<file path="src/rtl/kronos_csr_if.sv">
// CSR access channel between the Write Back stage (master) and the CSR file (slave).
// Handshake: master raises csr_rd_req with addr/op/wr_data stable and holds it until csr_gnt; slave pulses
// csr_gnt for exactly one cycle with csr_rd_data valid; master then drops csr_rd_req and may assert
// csr_wr_req for one cycle to commit (no grant for the write). csr_wr_req without a read commits directly.
interface kronos_csr_if;
  logic [11:0] csr_addr;
  logic [1:0]  csr_op;
  logic [31:0] csr_rd_data;
  logic [31:0] csr_wr_data;
  logic        csr_rd_req;
  logic        csr_wr_req;
  logic        csr_gnt;

  modport master (
    output csr_addr, csr_op, csr_wr_data, csr_rd_req, csr_wr_req,
    input  csr_rd_data, csr_gnt
  );

  modport slave (
    input  csr_addr, csr_op, csr_wr_data, csr_rd_req, csr_wr_req,
    output csr_rd_data, csr_gnt
  );
endinterface

</file>
<file path="src/rtl/kronos_csr.sv">
// Machine-mode CSR file: read-grant-then-commit access FSM, trap CSRs and 64-bit cycle/instret counters.
module kronos_csr #(
  parameter logic [31:0] HART_ID     = 32'd0,
  parameter logic [31:0] MTVEC_RESET = 32'h0000_0000
) (
  input  logic          clk,
  input  logic          rstz,
  kronos_csr_if.slave   csr,
  input  logic          instret,
  output logic [31:0]   mtvec,
  output logic [31:0]   mepc,
  output logic [1:0]    state_o
);

  typedef enum logic [1:0] {IDLE = 2'd0, GRANT = 2'd1, WAIT_WR = 2'd2} state_e;

  state_e      state_q, state_d;
  logic [31:0] rd_data_q, rd_data_d;
  logic [31:0] mtvec_q, mepc_q, mscratch_q, mcause_q;
  logic [63:0] mcycle_q, mcycle_d, minstret_q, minstret_d;

  logic [31:0] rd_val, rmw_old, wr_val;
  logic        commit, wr_en;
  logic        we_mtvec, we_mscratch, we_mepc, we_mcause;
  logic        we_mcycle, we_mcycleh, we_minstret, we_minstreth;
  logic [63:0] cyc_inc, ins_inc;

  always_comb begin
    rd_val = 32'd0;
    case (csr.csr_addr)
      12'h301: rd_val = 32'h4000_0100;
      12'hF14: rd_val = HART_ID;
      12'h305: rd_val = mtvec_q;
      12'h340: rd_val = mscratch_q;
      12'h341: rd_val = mepc_q;
      12'h342: rd_val = mcause_q;
      12'hB00: rd_val = mcycle_q[31:0];
      12'hB80: rd_val = mcycle_q[63:32];
      12'hB02: rd_val = minstret_q[31:0];
      12'hB82: rd_val = minstret_q[63:32];
      default: rd_val = 32'd0;
    endcase
  end

  // A write with no preceding read uses the live register value as the RMW base.
  always_comb begin
    state_d   = state_q;
    rd_data_d = rd_data_q;
    commit    = 1'b0;
    rmw_old   = rd_val;
    case (state_q)
      IDLE: begin
        commit = csr.csr_wr_req;
        if (csr.csr_rd_req) begin
          state_d   = GRANT;
          rd_data_d = rd_val;
        end
      end
      GRANT:   state_d = WAIT_WR;
      WAIT_WR: begin
        rmw_old = rd_data_q;
        if (csr.csr_wr_req) begin
          commit  = 1'b1;
          state_d = IDLE;
        end
      end
      default: state_d = IDLE;
    endcase
  end

  always_comb begin
    wr_val = csr.csr_wr_data;
    case (csr.csr_op)
      2'b10:   wr_val = rmw_old | csr.csr_wr_data;
      2'b11:   wr_val = rmw_old & ~csr.csr_wr_data;
      default: wr_val = csr.csr_wr_data;
    endcase
  end

  assign wr_en        = commit && (csr.csr_op != 2'b00);
  assign we_mtvec     = wr_en && (csr.csr_addr == 12'h305);
  assign we_mscratch  = wr_en && (csr.csr_addr == 12'h340);
  assign we_mepc      = wr_en && (csr.csr_addr == 12'h341);
  assign we_mcause    = wr_en && (csr.csr_addr == 12'h342);
  assign we_mcycle    = wr_en && (csr.csr_addr == 12'hB00);
  assign we_mcycleh   = wr_en && (csr.csr_addr == 12'hB80);
  assign we_minstret  = wr_en && (csr.csr_addr == 12'hB02);
  assign we_minstreth = wr_en && (csr.csr_addr == 12'hB82);

  // Writing a low half freezes the high half for that cycle (its carry is dropped).
  always_comb begin
    cyc_inc  = mcycle_q + 64'd1;
    ins_inc  = minstret_q + {63'd0, instret};
    mcycle_d = cyc_inc;
    if (we_mcycle)  mcycle_d = {mcycle_q[63:32], wr_val};
    if (we_mcycleh) mcycle_d = {wr_val, cyc_inc[31:0]};
    minstret_d = ins_inc;
    if (we_minstret)  minstret_d = {minstret_q[63:32], wr_val};
    if (we_minstreth) minstret_d = {wr_val, ins_inc[31:0]};
  end

  always_ff @(posedge clk or negedge rstz) begin
    if (!rstz) begin
      state_q    <= IDLE;
      rd_data_q  <= 32'd0;
      mtvec_q    <= {MTVEC_RESET[31:2], 2'b00};
      mepc_q     <= 32'd0;
      mscratch_q <= 32'd0;
      mcause_q   <= 32'd0;
      mcycle_q   <= 64'd0;
      minstret_q <= 64'd0;
    end else begin
      state_q    <= state_d;
      rd_data_q  <= rd_data_d;
      mcycle_q   <= mcycle_d;
      minstret_q <= minstret_d;
      if (we_mtvec)    mtvec_q    <= {wr_val[31:2], 2'b00};
      if (we_mepc)     mepc_q     <= {wr_val[31:2], 2'b00};
      if (we_mscratch) mscratch_q <= wr_val;
      if (we_mcause)   mcause_q   <= wr_val;
    end
  end

  assign csr.csr_rd_data = rd_data_q;
  assign csr.csr_gnt     = (state_q == GRANT);
  assign mtvec           = mtvec_q;
  assign mepc            = mepc_q;
  assign state_o         = state_q;

endmodule

</file>
<file path="src/flat_wrapper.sv">
// flat-port wrapper written by rule: the top's interface ports become plain ports
module kronos_csr_flat 
#(
  parameter logic [31:0] HART_ID     = 32'd0,
  parameter logic [31:0] MTVEC_RESET = 32'h0000_0000
)
  (clk, rstz, instret, mtvec, mepc, state_o, csr_csr_addr, csr_csr_op, csr_csr_wr_data, csr_csr_rd_req, csr_csr_wr_req, csr_csr_rd_data, csr_csr_gnt);
  kronos_csr_if csr_i ();
  input  logic clk;
  input  logic rstz;
  input  logic instret;
  output logic [31:0] mtvec;
  output logic [31:0] mepc;
  output logic [1:0] state_o;
  input wire logic [$bits(csr_i.csr_addr)-1:0] csr_csr_addr;
  input wire logic [$bits(csr_i.csr_op)-1:0] csr_csr_op;
  input wire logic [$bits(csr_i.csr_wr_data)-1:0] csr_csr_wr_data;
  input wire logic [$bits(csr_i.csr_rd_req)-1:0] csr_csr_rd_req;
  input wire logic [$bits(csr_i.csr_wr_req)-1:0] csr_csr_wr_req;
  output wire logic [$bits(csr_i.csr_rd_data)-1:0] csr_csr_rd_data;
  output wire logic [$bits(csr_i.csr_gnt)-1:0] csr_csr_gnt;
  assign csr_i.csr_addr = csr_csr_addr;
  assign csr_i.csr_op = csr_csr_op;
  assign csr_i.csr_wr_data = csr_csr_wr_data;
  assign csr_i.csr_rd_req = csr_csr_rd_req;
  assign csr_i.csr_wr_req = csr_csr_wr_req;
  assign csr_csr_rd_data = csr_i.csr_rd_data;
  assign csr_csr_gnt = csr_i.csr_gnt;
  kronos_csr #(.HART_ID(HART_ID), .MTVEC_RESET(MTVEC_RESET)) u_core (.clk(clk), .rstz(rstz), .csr(csr_i), .instret(instret), .mtvec(mtvec), .mepc(mepc), .state_o(state_o));
endmodule
</file>
<file path="config.mk">
export PLATFORM = asap7
export DESIGN_NAME = kronos_csr_flat
export DESIGN_NICKNAME = d
export VERILOG_FILES = /design/src/rtl/kronos_csr_if.sv /design/src/rtl/kronos_csr.sv /design/src/flat_wrapper.sv
export SDC_FILE = /design/constraint.sdc
export NUM_CORES = 1
export LEC_CHECK = 0
export BUFFER_PORTS_ARGS = -buffer_cell BUFx4_ASAP7_75t_R
export CORE_MARGIN = 2
export CORE_UTILIZATION = 30
export CORNER = BC
export CTS_CLUSTER_DIAMETER = 8
export DETAILED_ROUTE_END_ITERATION = 12
export PLACE_DENSITY = 0.59
export SLEW_MARGIN = 0
export SYNTH_ARGS = -nofsm -noshare
export SYNTH_HDL_FRONTEND = slang
export SYNTH_SLANG_ARGS = --single-unit
export TNS_END_PERCENT = 1
</file>
<file path="constraint.sdc">
# times in ps, capacitances in fF
create_clock -name clk -period 273 [get_ports clk]
set_input_delay 27.3 -clock clk [delete_from_list [all_inputs] [get_ports clk]]
set_output_delay 27.3 -clock clk [all_outputs]
set_load 5 [all_outputs]
</file>
* After elaboration in Yosys (flattened, before gate mapping)
Index checks and enable logic that the tools add are counted.
** Storage, ports and cells
- Input port bits :: 51
- Register bits :: 286
- Logic and storage cells :: 57
- Output and inout port bits :: 99
** Cells by class
- Mux-type cells :: 12
- $add $sub $neg :: 2
- Reductions and logical operators :: 13
- Bitwise logic cells :: 3
- Equality and inequality tests :: 17
** Operator list (number)
- case mux 32 bit (9 select lines) :: 1
- two-way mux 64 bit :: 4
- adder 64 x 1 -> 64 bit :: 1
- adder 64 x 1 -> 64 bit, second input constant :: 1
- case mux 32 bit (2 select lines) :: 1
- == test 12 x 10 -> 1 bit, second input constant :: 5
- == test 12 bit, second input constant :: 4
- bitwise AND 32 bit :: 1
- two-way mux 32 bit :: 1
- inverter 32 bit :: 1
- bitwise OR 32 bit :: 1
- logical AND 1 bit :: 9
- != test 2 bit, second input constant :: 4
- == test 2 bit, second input constant :: 3
- case mux 2 bit (3 select lines) :: 1
- two-way mux 2 bit :: 2
- AND reduction 2 bit :: 2
- == test 2 x 1 -> 1 bit, second input constant :: 1
- zero test 2 bit :: 1
- case mux 1 bit (2 select lines) :: 1
- nonzero test 2 bit :: 1
- two-way mux 1 bit :: 1

* Logic depth before layout (Yosys ltp)
- Word-level depth :: 7
- Gate-level depth with buffers :: 11
- Mapped depth without buffers :: 7

* Least setup slack after synthesis
No wires, ideal clock.
- Path type :: reg-to-reg
- From :: reg u_core.mcycle_q[1]
- To :: reg u_core.mcycle_q[52]
- Arrival time :: 296.8 ps
- Slack :: -29.8 ps
- Setup time :: 5.9 ps
- Path buffers :: 3
- Cell stages (with the launch flop) :: 10
- Cell sequence :: DFFASRHQNx1 > OR5x2 > OR4x1 > BUFx6f > OR3x1 > BUFx6f > OR4x2 > BUFx6f > OR5x1 > OA211x2
** On the way
- Longest elaborated chain between the ends :: 3
** Ends and longest elaborated chain
- from (decl) :: line kronos_csr.sv:20 : logic [63:0] mcycle_q, mcycle_d, minstret_q, minstret_d;
- from (signal assigned) :: line kronos_csr.sv:115 : mcycle_q <= mcycle_d;
- adder 64 x 1 -> 64 bit :: line kronos_csr.sv:92 : cyc_inc = mcycle_q + 64'd1;
- two-way mux 64 bit :: line kronos_csr.sv:95 : if (we_mcycle) mcycle_d = {mcycle_q[63:32], wr_val};
- two-way mux 64 bit :: line kronos_csr.sv:96 : if (we_mcycleh) mcycle_d = {wr_val, cyc_inc[31:0]};
Every way passes these cells. The select of a mux whose other input is x is not followed.
A chain may end at the register's enable or synchronous reset.

* Worst setup path in the final report
- From :: reg u_core.mcycle_q[0]
- To :: reg u_core.mcycle_q[41]
Same word-level chain as after synthesis.

==> qor.yml <==
outcome:
  status: "finished, violations left"
  violations: "negative setup slack"
detailed_routing:
  drt-wirelength-per-cell_um: 3.65
  drt_iter0_drc: 539
  drt_first_pass_iters: 4
  via_per_inst: 8.48
  totalWireLength_mm: 11.2
  dr_wl_m3_mm: 5.41
  ant_nets: 0
  drcViolationCount: 0
  wl_m2_mm: 3.60
  dr_total_vias: 26100
  wl_m4_mm: 1.75
timing:
  slew_headroom: 0.435
  final.min_clock_period_ps: 287
  fmax_mhz: 3480
  setup_slack_ps: -14.0
  tightestPinTransition_ps: 181
  skew_ps: 11.6
  drv_slew: 0
  rsz0062_at_grt: "true"
  setup_viol: 30
  hold_violations: 0
  fin_crit_sh: 1.05
grt:
  grt_first_pass_wirelength_mm: 15.4
  grt_max_degree: 71
  grt_remaining_overflow: 0
  grtUsageTotal: 0.108
  grt_pass1_vias: 22000
final_layout:
  syn_to_final_growth_pct: 27.4
  final_core_util: 0.386
  layout_common_cells: "288 x BUFx3, 286 x DFFASRHQNx1, 286 x TIEHIx1"
  nets: 2823
  drive_gt1_frac: 0.383
  antenna_cells: 0
  final_common_cell: "BUFx3"
  fillers: 4483
place:
  port_buffers: 145
  detailed_place_hpwl_mm: 8.79
  gp_congestion: 0.653
  pre_cts_ws_ps: -31.7
setup_path:
  path_cells: "OR5x2 -> OR4x1 -> OR3x2 -> BUFx3 -> OR5x2 -> OR4x1 -> OA211x2 -> OA21x2"
  cp_slowest_cell: "OR5x2"
  worstReg2RegEnd: "u_core.mcycle_q[41]"
  crit_buf_inv: 1
  ff2ff_path_depth: 8
  end_kind: "flip-flop"
  cp_num_cells: 8
  cp.required_ps: 343
  critPathTopFamily: "simple AND/OR/NAND/NOR gates"
  crit_type: "reg2reg"
  start_kind: "flip-flop"
  crit_fanout: 5
  cp_slowest_stage_delay_ps: 46
  r2r_start: "u_core.mcycle_q[0]"
  rrSetupSlack_ps: -14
  cp_data_arrival_time_ps: 357
synth:
  avgSynthCellArea_um2: 0.133
  synth_xor_xnor_area_share: 0.0190
  yosysSeqAreaShare: 0.389
  synth_compound_area_frac: 0.207
  synthCells: 2088
  synth-adder-area-share: 0
  synth-simple-area-share: 0.313
  synth_cell_type_count: 40
  synth_comb_area_leader: "simple AND/OR/NAND/NOR gates"
  synth_warnings: 1
  ys_ff_latch: 286
  syn_area_um2: 279
pwr:
  comb_power_share: 0.329
  swShare: 0.355
  seqPwrFrac: 0.307
  clkPwrFrac: 0.363
  power.switching_mw: 1.86
  p_int_mw: 3.38
  peakVddDrop_v: 0.00616
  power_density_nw_per_um2: 14800
  p_leak_nw: 242
cts:
  cts-root-buf: "BUFx8"
  cts_buffers: 28
  cts.sinks: 286
  clk_pin_slew_worst_paths_ps: 15
  ctsLongestPathBuffers: 3
  htree_num_levels: 1
  clock_latency_ps: 80
  cts_tree: "built"
run:
  cap_violations: 0
floorplanning:
  core_um2: 919
  io_pins: 150
  die_w_um: 34.5
  dieHeight_um: 34.5
  num_rows: 112
  start_util: 0.303
  dieArea_um2: 1190
hold_path:
  holdCritPathClass: "in2async"
==> layer usage <==
metal | up-vias | GRT usage | part of all wire
M5 | 6 | 0.0234 | 0.039
M4 | 304 | 0.0452 | 0.16
M1 | 8651 | - | -
M3 | 2489 | 0.219 | 0.48
M6 | 0 | 0.00118 | 0.0014
M2 | 14600 | 0.235 | 0.32
M7 | - | 0 | 0
==> through the flow <==
| step | hold slack, ps | total power [mW] | area (µm²) | TNS, ps | std cells |
|---|---|---|---|---|---|
| final | 4.28 | 5.24 | 355 | -188 | 3073 |
| after global routing | 3.46 | 5.35 | 355 | -197 | 3073 |
| after CTS | 3.43 | 5.22 | 354 | -45.4 | 3069 |
| after detailed placement | 27.8 | 3.33 | 339 | -1226 | 3008 |
| after global placement | 27.7 | 3.32 | 339 | -1168 | 3008 |
| after floorplan | 10.4 | 2.70 | 291 | -567 | 2376 |
==> power groups by stage <==
| stage | combinational [mW] | sequential (mW) | clock [mW] |
|---|---|---|---|
| after floorplan | 1.04 | 1.67 | 0 |
| after global placement | 1.69 | 1.63 | 0 |
| after detailed placement | 1.70 | 1.64 | 0 |
| after CTS | 1.71 | 1.61 | 1.91 |
| after global routing | 1.77 | 1.61 | 1.96 |
| final | 1.72 | 1.61 | 1.90 |
==> logic make-up after synthesis <==
group / after synthesis
compound gates: 526
xor+xnor: 33
buf+inv: 338
flops: 286
other cells: 2
simple gates: 903
==> Yosys cell counts <==
| master | instances | share of area |
|---|---|---|
| AO21x1 | 124 | 0.039 |
| AO33x2 | 4 | 0.0021 |
| BUFx3 | 1 | 0.00031 |
| NAND2x1 | 191 | 0.060 |
| NOR3x1 | 14 | 0.0081 |
| OA21x2 | 204 | 0.075 |
| OA22x2 | 13 | 0.0068 |
| AO221x1 | 5 | 0.0026 |
| NAND3x1 | 30 | 0.017 |
| OR3x4 | 1 | 0.00047 |
| OR4x1 | 180 | 0.066 |
| TIELOx1 | 1 | 0.00016 |
| OA211x2 | 61 | 0.026 |
| AND2x2 | 64 | 0.020 |
| INVx1 | 173 | 0.027 |
| AO32x1 | 3 | 0.0013 |
| OAI21x1 | 55 | 0.023 |
| AOI211x1 | 4 | 0.0025 |
| OR4x2 | 2 | 0.00084 |
| OA33x2 | 4 | 0.0021 |
| DFFASRHQNx1 | 286 | 0.39 |
| OR5x1 | 44 | 0.018 |
| OAI22x1 | 2 | 0.0010 |
| OR5x2 | 1 | 0.00047 |
| OR3x2 | 2 | 0.00073 |
| XNOR2x2 | 8 | 0.0046 |
| OR3x1 | 148 | 0.046 |
| AND4x1 | 58 | 0.021 |
| OR2x2 | 61 | 0.019 |
| XOR2x2 | 25 | 0.014 |
| BUFx2 | 161 | 0.042 |
| OA222x2 | 25 | 0.016 |
| AND3x1 | 78 | 0.024 |
| AOI221x1 | 5 | 0.0037 |
| AO22x1 | 3 | 0.0014 |
| AND5x1 | 3 | 0.0013 |
| NOR2x1 | 26 | 0.0082 |
| BUFx6f | 3 | 0.0016 |
| TIEHIx1 | 1 | 0.00016 |
| AOI21x1 | 14 | 0.0059 |
==> worst register-to-register path, stage by stage (launching register included) <==
cell and delay (ps):
DFFASRHQNx1 44, OR5x2 44, OR4x1 32, OR3x2 32, BUFx3 17, OR5x2 46, OR4x1 28, OA211x2 26
OA21x2 13
==> cell type report <==
class,instances,area (µm²),area share
clock buffers,34,9.75,0.0275
clock inverters,16,3.81,0.0107
inverters,173,7.57,0.0213
multi-input cells,1462,151,0.424
flip-flops and latches,286,108,0.306
well taps,281,8.19,0.0231
tie cells,290,12.7,0.0357
repair buffers,531,53.8,0.152
==> sequential cells by signal, summed over array words and instances (netlist names) <==
signal                  flops
u_core.csr.csr_rd_data     32
u_core.mscratch_q          32
u_core.minstret_q          64
u_core.state_o              2
u_core.mepc                30
u_core.mcause_q            32
u_core.mtvec               30
u_core.mcycle_q            64
==> worst max-delay path by stage <==
stage          slack, ps                   to                from
2_1_floorplan        -29  u_core.mcycle_q[52]  u_core.mcycle_q[0]
4_1_cts              -10  u_core.mcycle_q[41]  u_core.mcycle_q[4]
5_1_grt              -15  u_core.mcycle_q[51]  u_core.mcycle_q[0]
3_3_place_gp         -32  u_core.mcycle_q[46]     csr_csr_addr[5]
3_5_place_dp         -32  u_core.mcycle_q[46]     csr_csr_addr[5]
6_report             -14  u_core.mcycle_q[41]  u_core.mcycle_q[0]
==> what timing repair did <==
action,CTS,global route
setup endpoints to repair,28,41
pin swaps,13,34
gates resized for setup,9,11
hold endpoints to repair,188,0
hold buffers,9,0
setup buffers,2,5
Power figures use the tool's default switching activity.
